`config.mk`:
```
export PLATFORM = asap7
export DESIGN_NAME = serial_adder
export DESIGN_NICKNAME = d
export VERILOG_FILES = /design/src/rtl/serial_adder.sv
export SDC_FILE = /design/constraint.sdc
export NUM_CORES = 1
export LEC_CHECK = 0
export BUFFER_PORTS_ARGS = -buffer_cell BUFx4_ASAP7_75t_R
export CORE_MARGIN = 1
export CORE_UTILIZATION = 25
export CORNER = TC
export CTS_CLUSTER_DIAMETER = 25
export DETAILED_ROUTE_END_ITERATION = 16
export GPL_ROUTABILITY_DRIVEN = 0
export HOLD_SLACK_MARGIN = 10.0
export PLACE_DENSITY_LB_ADDON = 0.2
export SLEW_MARGIN = 20
export SYNTH_ARGS = -nofsm -noshare
export SYNTH_HDL_FRONTEND = slang
export SYNTH_SLANG_ARGS = --single-unit
```
`constraint.sdc`:
```
# times in ps, capacitances in fF
create_clock -name clk -period 340 [get_ports clk]
set_clock_uncertainty 15 [all_clocks]
set_input_delay 51 -clock clk [delete_from_list [all_inputs] [get_ports clk]]
set_output_delay 51 -clock clk [all_outputs]
set_load 0.5 [all_outputs]
```
`src/rtl/serial_adder.sv`:
```
// Bit-serial WIDTH-bit adder: one full-adder cell plus a carry flop, LSB-first.
// Operands load on an accepted start; the sum streams out one bit per clock.
module serial_adder #(
    parameter int WIDTH = 8
) (
    input  logic             clk,
    input  logic             reset,
    input  logic             start,
    input  logic [WIDTH-1:0] a,
    input  logic [WIDTH-1:0] b,
    input  logic             cin,
    output logic             busy,
    output logic             done,
    output logic [WIDTH-1:0] sum,
    output logic             cout,
    output logic             bit_out,
    output logic             bit_valid
);
    localparam int CW = $clog2(WIDTH);
    localparam logic [CW-1:0] LAST = CW'(WIDTH - 1);

    typedef enum logic [1:0] {IDLE, RUN, DONE} state_t;

    state_t           state_q, state_d;
    logic [WIDTH-1:0] a_sr_q, a_sr_d, b_sr_q, b_sr_d, sum_sr_q, sum_sr_d;
    logic [CW-1:0]    count_q, count_d;
    logic             carry_q, carry_d;
    logic             bit_out_q, bit_out_d, bit_valid_q, bit_valid_d;
    logic             fa_s, fa_c, load;

    assign fa_s = a_sr_q[0] ^ b_sr_q[0] ^ carry_q;
    assign fa_c = (a_sr_q[0] & b_sr_q[0]) | ((a_sr_q[0] ^ b_sr_q[0]) & carry_q);
    assign load = start && (state_q == IDLE || state_q == DONE);

    always_ff @(posedge clk or posedge reset) begin
        if (reset) begin
            state_q     <= IDLE;
            a_sr_q      <= '0;
            b_sr_q      <= '0;
            sum_sr_q    <= '0;
            count_q     <= '0;
            carry_q     <= 1'b0;
            bit_out_q   <= 1'b0;
            bit_valid_q <= 1'b0;
        end else begin
            state_q     <= state_d;
            a_sr_q      <= a_sr_d;
            b_sr_q      <= b_sr_d;
            sum_sr_q    <= sum_sr_d;
            count_q     <= count_d;
            carry_q     <= carry_d;
            bit_out_q   <= bit_out_d;
            bit_valid_q <= bit_valid_d;
        end
    end

    always_comb begin
        state_d = state_q;
        case (state_q)
            IDLE:    if (start) state_d = RUN;
            RUN:     if (count_q == LAST) state_d = DONE;
            DONE:    state_d = start ? RUN : IDLE;
            default: state_d = IDLE;
        endcase
    end

    // sum_sr and carry are held outside RUN so the last result stays visible in IDLE.
    always_comb begin
        a_sr_d      = a_sr_q;
        b_sr_d      = b_sr_q;
        sum_sr_d    = sum_sr_q;
        count_d     = count_q;
        carry_d     = carry_q;
        bit_out_d   = bit_out_q;
        bit_valid_d = 1'b0;
        if (load) begin
            a_sr_d  = a;
            b_sr_d  = b;
            carry_d = cin;
            count_d = '0;
        end else if (state_q == RUN) begin
            a_sr_d      = {1'b0, a_sr_q[WIDTH-1:1]};
            b_sr_d      = {1'b0, b_sr_q[WIDTH-1:1]};
            sum_sr_d    = {fa_s, sum_sr_q[WIDTH-1:1]};
            carry_d     = fa_c;
            bit_out_d   = fa_s;
            bit_valid_d = 1'b1;
            if (count_q != LAST) count_d = count_q + 1'b1;
        end
    end

    always_comb begin
        busy      = (state_q == RUN);
        done      = (state_q == DONE);
        sum       = sum_sr_q;
        cout      = carry_q;
        bit_out   = bit_out_q;
        bit_valid = bit_valid_q;
    end
endmodule

```
==> results of run 1 <==
[kinds of logic (layout without fill, tap and decap cells)]
kind of cell	after synthesis	after routing	synth area share, %
buffers and inverters	42	76	11.2
AND/OR/NAND/NOR	36	36	13.6
flip-flops	31	31	49.5
other	1	31	0.184
adder cells (fa/ha/maj)	1	1	0.860
AO/OA/AOI/OAI	57	57	24.6
[report_power, final]
part	leakage, µW	switching (µW)	internal [µW]
sequential	0.00538	27.8	173
combinational	0.0138	129	151
clock	0.000784	35.5	32.9
[repair_timing]
action | in CTS | in global routing
setup buffers | 0 | 2
setup endpoints to repair | 0 | 1
hold endpoints to repair | 0 | 0
[path summary, 6_finish.rpt]
path	startpoint	to	slack [ps]	cells after the start
min in group asynchronous	reset	sum[1]$_DFFE_PP0P_	24	3
min reg2reg	sum[7]$_DFFE_PP0P_	sum[7]$_DFFE_PP0P_	46	1
max reg2reg	state_q[0]$_DFFE_PP0P_	a_sr_q[7]$_DFFE_PP0P_	78	4
max in group asynchronous	reset	b_sr_q[2]$_DFFE_PP0P_	258	3
min	a[7]	a_sr_q[7]$_DFFE_PP0P_	19	2
max	state_q[0]$_DFFE_PP0P_	busy	37	4
[registers in the layout (all words and copies together) (netlist names)]
| name | count |
|---|---|
| a_sr_q | 8 |
| b_sr_q | 8 |
| bit_valid | 1 |
| count_q | 3 |
| cout | 1 |
| state_q | 2 |
| sum | 8 |
[stage by stage]
stage	cells	setup slack (ps)	instance area, µm²	hold WS (ps)	power (µW)
global placement	292	73.6	29.3	46.6	484
global route	302	18.5	30.2	13.1	575
floorplan	198	122	25.0	41.1	434
detailed placement	292	71.0	29.3	46.9	484
finish	302	36.9	30.2	19.0	549
CTS	300	9.32	30.1	16.5	552
[routing by layer]
| layer | vias to the layer above | GRT usage (%) | share of wire [%] |
|---|---|---|---|
| M7 | - | 0 | 0 |
| M6 | 0 | 0 | 0 |
| M5 | 0 | 2.06 | 5.0 |
| M4 | 23 | 1.81 | 7.8 |
| M3 | 62 | 6.97 | 42 |
| M2 | 913 | 10.7 | 45 |
| M1 | 650 | - | - |
[critical path: stages (launching register included)]
cell	delay (ps)
DFFASRHQNx1	68
INVx2	42
NAND2x2	24
INVx3	22
BUFx4	29
[layout make-up]
| class | instances | area [µm²] |
|---|---|---|
| fill | 462 | 61.1 |
| multi-input combinational | 94 | 9.26 |
| timing repair buffer | 37 | 3.70 |
| sequential | 31 | 11.8 |
| tie | 31 | 1.36 |
| tap | 70 | 2.04 |
| inverter | 31 | 1.41 |
| clock buffer | 8 | 0.714 |
[layout by cell type (no fill, tap or decap), types with 3 or more instances in the layout]
master,n
OR3x1,9
AO21x1,24
TIEHIx1,31
AND2x2,10
BUFx3,5
OA211x2,10
AOI21x1,3
AO32x1,8
BUFx2,7
INVx1,28
BUFx4,32
OA21x2,7
NOR2x1,3
NAND2x1,10
DFFASRHQNx1,31
==> out/results.tsv, run 1 <==
stage	metric	value	unit
outcome	status	completed	
cells_and_area	antennaDiodeCount	0	
routing	drt-m2-wl	205	µm
routing	wl	459	µm
worst_setup_path	cp_max_fo	20	
worst_setup_path	crit_path_end_kind	output pin	
power	p_per_area	18200	nW/µm²
routing	num_vias	1648	
routing	dr_wl_m3	194	µm
die	core_area	91.3	µm²
flow_run	cap_violations	0	
clock_network	path_clk_slew	29	ps
logic_synthesis	synth_flop_cell	DFFASRHQNx1	
clock_network	clockBufferDepth	2	
routing	wl_per_cell	1.52	µm
logic_synthesis	synthCells	168	
timing	worstMarginPinSlew	94.1	ps
grt	grt_pass1_vias	1534	
routing	drc_errors	0	
clock_network	cts_sinks	31	
logic_synthesis	ys_ff_latch	31	
logic_synthesis	ys_top_cells_by_area	DFFASRHQNx1 50%, AO21x1 8.9%, INVx1 5.2%	
clock_network	cts_resized	0	
timing	slew_violations	0	
cells_and_area	nets	252	
min_path	min_path_type	primary input to flop	
clock_network	root_buffer	BUFx2	
grt	grt_max_degree	32	
routing	dr.pass1.iters	2	
grt	grt_pass1_wl	750	µm
die	start_util	26.0	%
logic_synthesis	synth_cell_types	26	
timing	clock.fmax	3.30	GHz
logic_synthesis	synth_top_area_cell	DFFASRHQNx1	
grt	gr-total-overflow	0	
clock_network	h-tree-depth	2	
die	ios	33	
routing	via_per_inst	5.46	
placed_design	numPortBuffers	32	
routing	first_iter_violations	64	
power	p_leak	0.0199	µW
logic_synthesis	syn-cell-area	23.7	µm²
worst_setup_path	cp-start-kind	flop	
timing	setup_viol	0	
timing	fin_crit	303	ps
timing	setup_tns	0	ps
logic_synthesis	ys_top_cells_by_count	31 x DFFASRHQNx1, 28 x INVx1, 24 x AO21x1	
placed_design	post-dp-hpwl	318	µm
logic_synthesis	ys_warn_count	1	
die	fp-row-count	35	
power	irDropWorstVdd	3.39	mV
timing	rsz0062_at_grt	no	
timing	slew_headroom	70.6	%
worst_setup_path	cp.required	274	ps
clock_network	clock_latency	50	ps
grt	track_usage	4.33	%
logic_synthesis	syn_area_per_cell	0.141	µm²
cells_and_area	drive_gt1_share	34.5	%
clock_network	cts_buffers	5	
logic_synthesis	yosysMostFrequentCell	DFFASRHQNx1	
timing	hold_viol_final	0	
logic_synthesis	synth-async-reset-ratio	100	%
die	die-area	138	µm²
die	die_w	11.7	µm
cells_and_area	final_core_utilization	33.1	%
die	dieHeight	11.7	µm
logic_synthesis	seq_area_frac_synth	49.5	%
cells_and_area	syn2layout_area_growth	27.5	%
worst_setup_path	crit_arrival	237	ps
routing	wl_m4	36	µm
clock_network	cts_tree	built	
routing	ant_nets	0	
clock_network	cts_hold_buf	0	
worst_setup_path	critPathKind	flop to output pin	
logic_synthesis	synth_top_area_share	49.5	%
timing	fin_crit_sh	89.2	%
(Power assumes the default switching activity.)
==> run 2, diff against run 1 <==
--- a/config.mk
+++ b/config.mk
@@ -7,7 +7,7 @@
 export LEC_CHECK = 0
 export BUFFER_PORTS_ARGS = -buffer_cell BUFx4_ASAP7_75t_R
 export CORE_MARGIN = 1
-export CORE_UTILIZATION = 25
+export CORE_UTILIZATION = 45
 export CORNER = TC
 export CTS_CLUSTER_DIAMETER = 25
 export DETAILED_ROUTE_END_ITERATION = 16
==> run 2 against run 1 <==
Non-clock buffer count down 2. Global-route usage grew 1.8 points. Hold slack improved by 0.27 ps. Largest cell class unchanged.
==> out/results.tsv, run 2 (same netlist as run 1, synthesis figures left out) <==
stage	metric	value	unit	change
outcome	status	completed		
routing	wl	406	µm	-12%
die	core_area	50.4	µm²	-45%
timing	fin_crit_sh	88.6	%	-0.58 points
cells_and_area	nFillCells	308		-33%
clock_network	root_buffer	BUFx2		
routing	via_per_inst	5.90		+8.1%
placed_design	post-dp-hpwl	288	µm	-9.5%
clock_network	h-tree-depth	2		unchanged
worst_setup_path	cp-start-kind	flop		
placed_design	numPortBuffers	32		unchanged
worst_setup_path	cp.required	274	ps	about the same
timing	setup_viol	0		unchanged
routing	ant_nets	0		unchanged
cells_and_area	syn2layout_area_growth	24.5	%	
die	ios	33		unchanged
worst_setup_path	critPathKind	flop to output pin		
die	die-area	85.7	µm²	-38%
clock_network	postCtsSetupBuffers	0		unchanged
min_path	hold_end	a_sr_q[7]$_DFFE_PP0P_		
timing	rsz0062_at_grt	no		
worst_setup_path	cp_slowest_cell	DFFASRHQNx1		
power	p_per_area	18500	nW/µm²	+1.7%
clock_network	path_clk_slew	28	ps	about the same
worst_setup_path	cpPeakStageDelay	91	ps	+22 ps
grt	grt_pass1_wl	680	µm	-9.3%
routing	wl_per_cell	1.44	µm	-5.3%
worst_setup_path	rrSetupSlack	76	ps	-2 ps
min_path	min_from	a[7]		
cells_and_area	nets	250		-0.79%
timing	fin_crit	301	ps	-1.98 ps
grt	track_usage	6.15	%	+1.8 points
cells_and_area	antennaDiodeCount	0		unchanged
routing	num_vias	1664		+0.97%
cells_and_area	final_cell_mix	32 x BUFx4, 31 x DFFASRHQNx1, 31 x TIEHIx1		
power	p_total	546	µW	-0.70%
timing	worstMarginPinSlew	94.1	ps	-0.0132 ps
grt	gr-total-overflow	0		unchanged
worst_setup_path	worstReg2RegStart	state_q[0]$_DFFE_PP0P_		
worst_setup_path	critPathTopFamily	flip-flops		
worst_setup_path	crit_cells	3		-1
timing	clock.fmax	3.32	GHz	+0.66%
routing	dr.pass1.iters	4		+2
die	fp-row-count	26		-26%
routing	first_iter_violations	40		-38%
clock_network	cts_sinks	31		unchanged
worst_setup_path	r2r_end	a_sr_q[7]$_DFFE_PP0P_		
clock_network	clockBufferDepth	2		unchanged
cells_and_area	drive_gt1_share	33.9	%	-0.57 points
clock_network	clock_latency	50	ps	about the same
clock_network	cts_tree	built		
worst_setup_path	crit_arrival	235	ps	-2 ps
timing	slew_violations	0		unchanged
die	start_util	47.1	%	+21 points
grt	grt_pass1_vias	1577		+2.8%
min_path	min_path_type	primary input to flop		
clock_network	cts_hold_buf	0		unchanged
timing	hold_viol_final	0		unchanged
timing	hold-worst-slack	19.3	ps	+0.268 ps
flow_run	cap_violations	0		unchanged
grt	grt_max_degree	32		unchanged
clock_network	cts_resized	0		unchanged
clock_network	cts_buffers	5		unchanged
worst_setup_path	crit_chain	INVx2, AND2x2, BUFx4		
worst_setup_path	crit_path_end_kind	output pin		
worst_setup_path	r2r_cells	4		unchanged
cells_and_area	final_common_cell	BUFx4		
timing	slew_headroom	70.6	%	about the same
die	die_w	9.26	µm	-21%
die	dieHeight	9.26	µm	-21%
power	p_leak	0.0195	µW	-1.9%
cells_and_area	final_core_utilization	58.6	%	+25 points
worst_setup_path	crit_buf_inv	2		-1
routing	drc_errors	0		unchanged
power	irDropWorstVdd	4.54	mV	+34%
worst_setup_path	cp_max_fo	12		-40%
timing	setup_tns	0	ps	unchanged
min_path	whs_path_depth	2		unchanged
-- run 2: cell types whose count changed in the layout (fill, tap and decap cells not counted) --
cell / before / now
BUFx3: 5 / 3
-- run 2: worst max path at each step --
stage                                 from               endpoint  slack [ps]
floorplan           state_q[0]$_DFFE_PP0P_  a_sr_q[7]$_DFFE_PP0P_         122
global placement    state_q[0]$_DFFE_PP0P_  a_sr_q[7]$_DFFE_PP0P_          81
detailed placement  state_q[0]$_DFFE_PP0P_  a_sr_q[7]$_DFFE_PP0P_          78
CTS                 state_q[1]$_DFFE_PP0P_                   done          37
global route        state_q[0]$_DFFE_PP0P_                   busy          29
finish              state_q[1]$_DFFE_PP0P_                   done          39
-- run 2: layout make-up --
class                           instances  area [µm²]  area share (%)
Sequential cell                        31        11.8            39.8
Inverter                               31        1.41            4.79
Tap cell                               52        1.52            5.13
Tie cell                               31        1.36            4.59
Multi-Input combinational cell         94        9.26            31.3
Timing Repair Buffer                   35        3.53            11.9
Clock buffer                            8       0.714            2.42
-- run 2: metal layers --
layer,vias up,part of all wire [%],wire [µm],global-route usage [%]
M7,-,0,0,0
M6,0,0,0,0
M5,0,6.9,28,3.21
M4,33,7.6,31,2.31
M3,92,47,191,11.8
M2,893,38,155,13.0
M1,646,-,-,-
-- run 2: worst reg2reg max path: stages, from the launching register on --
cell and delay [ps]:
DFFASRHQNx1 68, BUFx3 43, AND2x2 43, AOI21x1 37, AO32x2 42
-- run 2: where the power goes --
group / leakage, µW / switching (µW) / internal, µW
logic: 0.0134 / 126 / 149
clock network: 0.000784 / 35.0 / 32.9
registers: 0.00538 / 29.3 / 173
total: 0.0195 / 190 / 356
-- run 2: metrics by stage --
step | cell area, µm² | instances | setup slack (ps)
finish | 29.5 | 282 | 38.8
CTS | 29.5 | 282 | 36.7
global placement | 28.8 | 274 | 80.7
global route | 29.5 | 282 | 29.4
floorplan | 25.0 | 198 | 122
detailed placement | 28.8 | 274 | 77.8
==> run 3, diff against run 2 <==
--- a/config.mk
+++ b/config.mk
@@ -5,8 +5,7 @@
 export SDC_FILE = /design/constraint.sdc
 export NUM_CORES = 1
 export LEC_CHECK = 0
-export BUFFER_PORTS_ARGS = -buffer_cell BUFx4_ASAP7_75t_R
-export CORE_MARGIN = 1
+export BUFFER_PORTS_ARGS = -buffer_cell BUFx2_ASAP7_75t_R
 export CORE_UTILIZATION = 45
 export CORNER = TC
 export CTS_CLUSTER_DIAMETER = 25
==> run 3 against run 2 <==
Cell area decreased by 2.9%. Combinational power is 5% lower. Largest power group unchanged. Register-to-register slack about the same. Critical path depth rose by 1.
==> out/results.tsv, run 3 (same netlist as run 1, synthesis figures left out) <==
stage	metric	value	unit	change
die	die_w	9.26	µm	unchanged
routing	wl_per_cell	1.46	µm	+1.1%
worst_setup_path	r2r_cells	4		unchanged
timing	setup_tns	0	ps	unchanged
die	fp-row-count	26		unchanged
die	dieHeight	9.26	µm	unchanged
clock_network	path_clk_slew	31	ps	+2 ps
routing	via_per_inst	5.90		about the same
worst_setup_path	crit_buf_inv	3		+1
die	start_util	47.1	%	unchanged
worst_setup_path	rrSetupSlack	76	ps	about the same
timing	hold-worst-slack	13.6	ps	-5.69 ps
power	p_leak	0.0178	µW	-8.8%
timing	fin_crit	295	ps	-5.72 ps
worst_setup_path	cp_max_fo	20		+8
timing	fin_crit_sh	86.9	%	-1.7 points
power	p_per_area	18600	nW/µm²	+0.65%
cells_and_area	drive_gt1_share	34.2	%	+0.29 points
worst_setup_path	cp.required	274	ps	about the same
routing	wl	412	µm	+1.5%
timing	slew_violations	0		unchanged
cells_and_area	instances_no_fill	283		+0.35%
timing	slew_headroom	70.1	%	-0.52 points
power	irDropWorstVdd	3.88	mV	-15%
timing	setup_viol	0		unchanged
worst_setup_path	cpPeakStageDelay	69	ps	-22 ps
die	core_area	50.4	µm²	unchanged
worst_setup_path	cp-start-kind	flop		
timing	worstMarginPinSlew	95.8	ps	+1.65 ps
grt	grt_pass1_vias	1598		+1.3%
worst_setup_path	r2r_end	a_sr_q[7]$_DFFE_PP0P_		
worst_setup_path	critPathTopFamily	buffers and inverters		
clock_network	cts_hold_buf	1		+1
min_path	min_path_type	primary input to asynchronous set/reset pin		
grt	gr-total-overflow	0		unchanged
clock_network	cts_sinks	31		unchanged
routing	dr.pass1.iters	3		-1
clock_network	cts_buffers	5		unchanged
die	die-area	85.7	µm²	unchanged
routing	num_vias	1671		+0.42%
worst_setup_path	worstReg2RegStart	state_q[0]$_DFFE_PP0P_		
timing	hold_viol_final	0		unchanged
clock_network	clockBufferDepth	2		unchanged
worst_setup_path	crit_path_end_kind	output pin		
routing	ant_nets	0		unchanged
timing	clock.fmax	3.38	GHz	+1.9%
grt	track_usage	6.24	%	+0.091 points
worst_setup_path	crit_chain	INVx2, NAND2x2, INVx3, BUFx2		
clock_network	root_buffer	BUFx2		
worst_setup_path	critPathKind	flop to output pin		
cells_and_area	nets	251		+0.40%
clock_network	cts_resized	0		unchanged
worst_setup_path	crit_arrival	229	ps	-6 ps
clock_network	cts_tree	built		
flow_run	cap_violations	0		unchanged
die	ios	33		unchanged
placed_design	place_inst	274		unchanged
power	p_total	533	µW	-2.3%
grt	grt_pass1_wl	696	µm	+2.4%
routing	drc_errors	0		unchanged
worst_setup_path	cp_slowest_cell	DFFASRHQNx1		
placed_design	numPortBuffers	32		unchanged
timing	rsz0062_at_grt	no		
cells_and_area	final_cell_mix	40 x BUFx2, 31 x DFFASRHQNx1, 31 x TIEHIx1		
outcome	status	completed		
cells_and_area	final_common_cell	BUFx2		
grt	grt_max_degree	32		unchanged
placed_design	post-dp-hpwl	293	µm	+1.6%
cells_and_area	antennaDiodeCount	0		unchanged
clock_network	clock_latency	50	ps	about the same
clock_network	postCtsSetupBuffers	0		unchanged
routing	first_iter_violations	53		+33%
cells_and_area	syn2layout_area_growth	20.9	%	
clock_network	h-tree-depth	2		unchanged
==> run 3: changes by cell type in the layout (fill, tap and decap cells not counted), sizes merged <==
cell / previous run / this run
BUF: 43 / 44
==> run 3: per-layer routing <==
layer	routed length (µm)	GRT usage [%]	vias up
M1	-	-	648
M2	164	13.7	915
M3	196	11.6	77
M4	23	2.03	31
M5	27	3.45	0
M6	0	0	0
M7	0	0	-
==> run 3: worst max path at each step <==
stage	start	endpoint	slack (ps)	cells after the start
finish	state_q[0]$_DFFE_PP0P_	busy	45	4
global placement	state_q[0]$_DFFE_PP0P_	a_sr_q[7]$_DFFE_PP0P_	81	4
global route	state_q[0]$_DFFE_PP0P_	busy	32	4
floorplan	state_q[0]$_DFFE_PP0P_	a_sr_q[7]$_DFFE_PP0P_	122	3
detailed placement	state_q[0]$_DFFE_PP0P_	a_sr_q[7]$_DFFE_PP0P_	79	4
CTS	state_q[0]$_DFFE_PP0P_	busy	42	4
==> run 3: area by class of cell <==
cell class / instances / area, µm²
fillers: 300 / 21.7
multi-input cells: 94 / 9.26
well taps: 52 / 1.52
flip-flops and latches: 31 / 11.8
repair buffers: 36 / 2.67
clock buffers: 8 / 0.714
inverters: 31 / 1.41
tie cells: 31 / 1.36
==> run 3: worst register-to-register path: stages (launching register included) <==
cell         delay, ps
DFFASRHQNx1         69
BUFx3               42
AND2x2              47
AOI21x1             35
AO32x2              42
==> run 3: report_power, final <==
part | switching (µW) | internal (µW)
clock | 36.2 | 32.9
sequential | 28.8 | 173
combinational | 127 | 135
==> run 3: per-stage QoR <==
step,utilization (%),area [µm²],worst slack [ps]
2_1_floorplan,-,25.0,122
3_3_place_gp,55.3,27.9,80.7
3_5_place_dp,55.3,27.9,79.1
4_1_cts,56.9,28.7,42.4
5_1_grt,56.9,28.7,32.0
6_report,56.9,28.7,44.6
